`src/rtl/rsa256_stream_ctrl.sv`:
```
// Byte-stream front end for the 256-bit modexp core: loads n, d and a
// (MSB first), starts the core, then streams the low TX_BYTES result bytes.
// Ports: i_rx_* byte input (valid/ready), o_tx_* byte output (valid/ready),
// o_core_* / i_core_* core interface, i_key_reload, o_key_loaded status.
module rsa256_stream_ctrl #(
  parameter int KEY_BYTES = 32,
  parameter int TX_BYTES  = 31
) (
  input  logic         i_clk,
  input  logic         i_rst,
  input  logic [7:0]   i_rx_data,
  input  logic         i_rx_valid,
  output logic         o_rx_ready,
  output logic [7:0]   o_tx_data,
  output logic         o_tx_valid,
  input  logic         i_tx_ready,
  input  logic         i_key_reload,
  output logic         o_core_start,
  output logic [255:0] o_core_a,
  output logic [255:0] o_core_d,
  output logic [255:0] o_core_n,
  input  logic [255:0] i_core_a_pow_d,
  input  logic         i_core_finished,
  output logic         o_key_loaded
);

  typedef enum logic [2:0] {
    S_GET_N,
    S_GET_D,
    S_GET_A,
    S_START,
    S_WAIT,
    S_SEND
  } state_t;

  localparam logic [5:0] KEY_LAST = 6'(KEY_BYTES - 1);
  localparam logic [5:0] TX_LAST  = 6'(TX_BYTES - 1);

  state_t       state_q, state_d;
  logic [5:0]   cnt_q, cnt_d;
  logic [255:0] n_q, n_d;
  logic [255:0] d_q, d_d;
  logic [255:0] a_q, a_d;
  logic [255:0] tx_q, tx_d;
  logic         rx_ready_q, rx_ready_d;
  logic         tx_valid_q, tx_valid_d;
  logic         start_q, start_d;
  logic         key_loaded_q, key_loaded_d;

  logic rx_fire;
  logic tx_fire;

  assign rx_fire = i_rx_valid & rx_ready_q;
  assign tx_fire = tx_valid_q & i_tx_ready;

  always_comb begin
    state_d      = state_q;
    cnt_d        = cnt_q;
    n_d          = n_q;
    d_d          = d_q;
    a_d          = a_q;
    tx_d         = tx_q;
    key_loaded_d = key_loaded_q;

    unique case (state_q)
      S_GET_N: begin
        if (rx_fire) begin
          n_d = {n_q[247:0], i_rx_data};
          if (cnt_q == KEY_LAST) begin
            cnt_d   = '0;
            state_d = S_GET_D;
          end else begin
            cnt_d = cnt_q + 6'd1;
          end
        end
      end
      S_GET_D: begin
        if (rx_fire) begin
          d_d = {d_q[247:0], i_rx_data};
          if (cnt_q == KEY_LAST) begin
            cnt_d        = '0;
            key_loaded_d = 1'b1;
            state_d      = S_GET_A;
          end else begin
            cnt_d = cnt_q + 6'd1;
          end
        end
      end
      S_GET_A: begin
        if (rx_fire) begin
          a_d = {a_q[247:0], i_rx_data};
          if (cnt_q == KEY_LAST) begin
            cnt_d   = '0;
            state_d = S_START;
          end else begin
            cnt_d = cnt_q + 6'd1;
          end
        end else if (i_key_reload && (cnt_q == '0)) begin
          // Reload only between blocks so a half-received a is never mixed
          // with a new key.
          key_loaded_d = 1'b0;
          state_d      = S_GET_N;
        end
      end
      S_START: begin
        state_d = S_WAIT;
      end
      S_WAIT: begin
        if (i_core_finished) begin
          tx_d    = i_core_a_pow_d;
          state_d = S_SEND;
        end
      end
      S_SEND: begin
        if (tx_fire) begin
          tx_d = tx_q << 8;
          if (cnt_q == TX_LAST) begin
            cnt_d   = '0;
            state_d = S_GET_A;
          end else begin
            cnt_d = cnt_q + 6'd1;
          end
        end
      end
      default: begin
        state_d = S_GET_N;
        cnt_d   = '0;
      end
    endcase

    // Handshake outputs are registered and decoded from the next state,
    // so they line up with the state they describe.
    rx_ready_d = (state_d == S_GET_N) || (state_d == S_GET_D) ||
                 (state_d == S_GET_A);
    tx_valid_d = (state_d == S_SEND);
    start_d    = (state_d == S_START);
  end

  always_ff @(posedge i_clk) begin
    if (i_rst) begin
      state_q      <= S_GET_N;
      cnt_q        <= '0;
      n_q          <= '0;
      d_q          <= '0;
      a_q          <= '0;
      tx_q         <= '0;
      rx_ready_q   <= 1'b0;
      tx_valid_q   <= 1'b0;
      start_q      <= 1'b0;
      key_loaded_q <= 1'b0;
    end else begin
      state_q      <= state_d;
      cnt_q        <= cnt_d;
      n_q          <= n_d;
      d_q          <= d_d;
      a_q          <= a_d;
      tx_q         <= tx_d;
      rx_ready_q   <= rx_ready_d;
      tx_valid_q   <= tx_valid_d;
      start_q      <= start_d;
      key_loaded_q <= key_loaded_d;
    end
  end

  assign o_rx_ready   = rx_ready_q;
  assign o_tx_valid   = tx_valid_q;
  assign o_tx_data    = tx_q[TX_BYTES*8-1 -: 8];
  assign o_core_start = start_q;
  assign o_core_a     = a_q;
  assign o_core_d     = d_q;
  assign o_core_n     = n_q;
  assign o_key_loaded = key_loaded_q;

endmodule

```
`config.mk`:
```
export PLATFORM = ihp-sg13g2
export DESIGN_NAME = rsa256_stream_ctrl
export DESIGN_NICKNAME = d
export VERILOG_FILES = /design/src/rtl/rsa256_stream_ctrl.sv
export SDC_FILE = /design/constraint.sdc
export NUM_CORES = 2
export LEC_CHECK = 0
export ABC_AREA = 1
export BUFFER_PORTS_ARGS = -buffer_cell sg13g2_buf_4
export CAP_MARGIN = 20
export CORE_MARGIN = 24
export CORE_UTILIZATION = 59
export DETAILED_ROUTE_END_ITERATION = 12
export PLACE_DENSITY = 0.84
export SYNTH_ARGS = -nofsm -noshare
export SYNTH_HDL_FRONTEND = slang
export SYNTH_SLANG_ARGS = --single-unit
```
`constraint.sdc`:
```
create_clock -name i_clk -period 2.4 [get_ports i_clk]
set_clock_uncertainty 0.2 [all_clocks]
set_input_delay 0.12 -clock i_clk [delete_from_list [all_inputs] [get_ports i_clk]]
set_output_delay 0.12 -clock i_clk [all_outputs]
set_load 0.05 [all_outputs]
```
# Word level (Yosys, flattened, before mapping)
# Index checks and enable logic that the tools add are counted.
# totals
register_bits	1029
input_bits	270
output_inout_bits	780
wordCells	72
# classes
n_addsub	1
n_eq_ne	18
muxes	24
n_bitwise	3
reduce_logical	16
# op_table
op	count
two-way mux 248 bit	2
one-hot mux 248 bit (2 select lines)	1
two-way mux 3 bit	10
two-way mux 6 bit	4
one-hot mux 3 bit (6 select lines)	1
one-hot mux 6 bit (3 select lines)	1
equality test 3 x 2 -> 1 bit, second input constant	4
equality test 6 x 5 -> 1 bit, second input constant	2
inequality test 2 bit, second input constant	6
equality test 3 bit, second input constant	3
adder 6 x 1 -> 6 bit, second input constant	1
equality test 3 x 1 -> 1 bit, second input constant	2
logical NOT 3 bit	2
logical NOT 6 bit	1
AND reduction 2 bit	3
AND reduction 3 bit	2
AND reduction 5 bit	1
two-way mux 1 bit	4
nonzero test 2 bit	2
OR reduction 3 bit	1
bitwise AND 1 bit	2
logical OR 1 bit	2
inequality test 2 x 1 -> 1 bit, second input constant	1
one-hot mux 1 bit (2 select lines)	1
other kinds (3)	3

# Depth between registers and ports, before layout
# depth
ltp_word	8
mapped_depth	12
ltp_nobuf	9

# Worst setup path after synthesis
# Ideal clock, no wire load.
# synth_timing
path_type	register to register
startpoint	reg state_q[1]
endpoint	reg tx_q[127]
setup_ns	0.122
t_arrival_ns	0.988
t_required_ns	2.078
setup_slack_ns	1.090
stages_incl_launch_ff	13
n_path_buf	5
synth_period_minus_slack_ns	1.310
cell_sequence	dfrbpq_1 -> buf_8 -> inv_8 -> nand3_1 -> buf_8 -> inv_4 -> nand2_2 -> nand2_2 -> buf_16 -> buf_16 -> buf_16 -> o21ai_1 -> a21oi_2
# synth_between
elab_chain_len	3
word_cells_on_any_way	7
cone_classes	eq/ne: 4; mux: 1; reduce/logical: 2
# synth_rtl
item	line_no	source
start: declaration	39	state_t state_q, state_d;
start signal: assignment	152	state_q <= state_d;
equality test 3 bit	65	unique case (state_q)
inequality test 2 bit (no line) or nonzero test 2 bit (tied branches)	n/a	
AND reduction 3 bit (no line)	n/a	
end signal: assignment	157	tx_q <= tx_d;
end: declaration	44	logic [255:0] tx_q, tx_d;
# Parallel ways exist; a longest one is shown, timed or not.
# A chain may end at the register's enable or synchronous reset.

# Final worst setup path
# layout_timing
startpoint	reg state_q[2]
endpoint	reg tx_q[233]
# The elaborated chain is that of the path after synthesis.

==> flow_metrics.py <==
metrics = {
    "placed_design": {
        "dp_hpwl_um": 181700,
        "io_buffers": 1041,
        "gp_congestion": 0.6365,
        "place_inst": 7029,
    },
    "die": {
        "die_w_um": 424.2,
        "initial_core_util_pct": 59.97,
        "rows": 98,
        "core_um2": 139200,
        "taps": 0,
        "ios": 1050,
        "die_area_um2": 179900,
        "fp.dieH_um": 424.2,
    },
    "sta": {
        "final-hold-violation-count": 0,
        "fin_crit_ns": 2.212,
        "post-route-period-util_pct": 92.17,
        "drv_fanout": 1,
        "worstMarginPinSlew_ns": 0.5612,
        "finalSetupTns_ns": 0,
        "final-setup-viol-count": 0,
        "rsz0062_at_grt": "false",
        "final_max_slew_viol_count": 0,
        "fmax_ghz": 0.4521,
        "max_slew_margin_pct": 77.62,
    },
    "drt": {
        "ant_nets": 0,
        "post_drt_wl_per_cell_um": 35.73,
        "dr.first_iter.drc_count": 4662,
        "finalWirelength_um": 267700,
        "route.detailed.drc": 0,
        "routed-via-count": 46678,
        "drt_first_pass_iters": 5,
        "routed_via_density": 6.231,
    },
    "hold_path": {
        "whs_endpoint": "o_core_n[34]$_SDFFE_PP0P_",
        "min_delay_path_depth": 2,
        "hold_path.class": "reg -> reg",
        "min_from": "o_core_n[26]$_SDFFE_PP0P_",
    },
    "finish": {
        "area_delta_synth_final_pct": 41.71,
        "mostFrequentLayoutCells": "a21oi_1 (1235), buf_4 (1059), dfrbpq_1 (1029), tiehi (1029), o21ai_1 (1010)",
        "nets": 7761,
        "layout-drive-gt1-share_pct": 17.83,
        "n_antenna_cell": 0,
        "finalNonFillerCells": 7491,
        "layout_commonest_cell": "a21oi_1",
    },
    "worst_setup_path": {
        "startpoint_type": "flop",
        "r2r_end": "tx_q[233]$_SDFFE_PP0P_",
        "crit_top_cell": "buf_1",
        "cp-end-kind": "flop",
        "crit_type": "reg -> reg",
        "ff2ff_path_depth": 9,
        "rrSetupSlack_ns": 0.19,
        "crit_slowest_cell": "nand3_1",
        "r2r_start": "state_q[2]$_SDFF_PP0_",
        "critPathTopFamily": "buffers and inverters",
        "critPathMaxStageDelay_ns": 0.41,
        "cp.required_ns": 2.46,
        "arrival_ns": 2.27,
        "path_buf_inv": 5,
        "path_cells": "nand3_1 > buf_1 > buf_1 > buf_1 > buf_1 > buf_1 > nor2b_1 > a21oi_1 > a21oi_2",
        "path_max_fanout": 8,
    },
    "run_status": {
        "outcome": "complete, but fails checks",
        "failed_checks": "max-fanout violations",
    },
    "cts": {
        "ctsResizeCount": 0,
        "cts_sinks": 1029,
        "clockBufferDepth": 4,
        "clock-root-buffer": "buf_16",
        "clock_latency_ns": 0.43,
        "cts.clk_slew.worst_paths_ns": 0.03,
        "htreeDepth": 5,
        "numCtsBuffers": 178,
        "cts_tree": "done",
    },
    "synthesis": {
        "synth_area_um2": 83500,
        "synth.avg_cell_area_um2": 17.70,
        "synth_top_area_share_pct": 60.37,
        "synth_seq_area_share_pct": 60.37,
        "netlist_instances": 4717,
        "synth_area_leaders": "dfrbpq_1 (60%), a21oi_1 (13%), o21ai_1 (11%)",
        "ys_types": 29,
        "yosys_warnings": 1,
        "synth_top_cell_by_area": "dfrbpq_1",
        "synth_seq_cells": 1029,
        "synth-main-ff-cell": "dfrbpq_1",
    },
    "pwr": {
        "power.density_nw_per_um2": 361.5,
        "ir_drop_uv": 8370,
        "power_leakage_nw": 2526,
    },
    "global_routing": {
        "grt_max_degree": 17,
        "overflow": 0,
        "grt_usage_pct": 18.44,
        "antenna_found_initial": 1,
        "grt_pass1_vias": 44340,
        "grt_first_pass_wirelength_um": 373700,
    },
    "job": {
        "maxCapViolations": 0,
    },
}
[stage by stage]
stage	util, %	hold slack (ns)	total power [W]	instance area, um^2	worst slack, ns
floorplan	-	0.03047	0.02500	90960	1.090
global placement	75.83	0.07818	0.02587	105600	0.4221
detailed placement	75.83	0.08090	0.02591	105600	0.3568
CTS	84.89	0.02184	0.04227	118200	0.3011
global route	84.99	0.002221	0.04347	118300	0.05076
finish	84.99	0.07899	0.04278	118300	0.1879
[cell families after synthesis]
logic type,after synthesis,share of synthesized area [%]
and+or+nand+nor,335,3.594
AOI/OAI and AO/OA,2275,24.91
xor gates and xnor gates,2,0.03477
other,1,0.008692
DFF,1029,60.37
buffers and inverters,1075,11.08
[power by group]
part | internal (W) | switching (W) | total, W
logic | 0.000925 | 0.00157 | 0.00250
clock network | 0.0109 | 0.00566 | 0.0166
registers | 0.0236 | 0.000169 | 0.0237
[synthesized netlist by cell type (2+ instances only)]
cell,count
a21oi_2,30
inv_4,3
buf_16,14
nand3_1,6
o21ai_1,1010
nand2_2,8
nor3_2,4
nand2b_2,2
and2_1,2
nor2_2,3
buf_1,93
a21oi_1,1235
dfrbpq_1,1029
nand4_1,2
buf_8,58
buf_4,127
buf_2,120
nor3_1,4
inv_1,658
nor2b_1,241
nor2_1,19
nand2_1,41
xnor2_1,2
[layer usage]
layer	vias up	GRT usage, %	routed length (um)	part of all wire [%]
Metal5	-	0.1173	1013	0.38
Metal4	84	4.639	32920	12
Metal3	3108	25.63	105400	39
Metal1	21123	-	-	-
Metal2	22363	45.80	128300	48
[worst max path at each step]
stage / start / cells after the start / to / slack [ns]
6_report: state_q[2]$_SDFF_PP0_ / 9 / tx_q[233]$_SDFFE_PP0P_ / 0.19
2_1_floorplan: state_q[1]$_SDFF_PP0_ / 12 / tx_q[127]$_SDFFE_PP0P_ / 1.09
3_5_place_dp: state_q[2]$_SDFF_PP0_ / 9 / tx_q[60]$_SDFFE_PP0P_ / 0.36
3_3_place_gp: state_q[2]$_SDFF_PP0_ / 9 / tx_q[227]$_SDFFE_PP0P_ / 0.42
4_1_cts: state_q[2]$_SDFF_PP0_ / 9 / tx_q[134]$_SDFFE_PP0P_ / 0.30
5_1_grt: state_q[2]$_SDFF_PP0_ / 8 / tx_q[41]$_SDFFE_PP0P_ / 0.05
[state kept, by name, summed over array words and instances, names as in the netlist, 3 cells and up]
signal    count
o_core_a    256
o_core_d    256
state_q       3
cnt_q         6
tx_q        248
o_core_n    256
[final cells by class]
class,instances,area (um^2)
sequential,1029,50410
inverter,663,3640
tie,1029,7468
fill,4114,20900
multi-input combinational,2612,23830
timing repair buffer,1978,24830
clock buffer,180,8143
[worst min-delay path: stages (launching register included)]
cell and delay, ns:
dfrbpq_1 0.18, inv_1 0.05, a21oi_1 0.05
[timing repair]
item                                   CTS  global route
hold buffers                           274             8
setup buffers                            0             0
endpoints found under the hold margin  290            15
(Power assumes the default switching activity.)
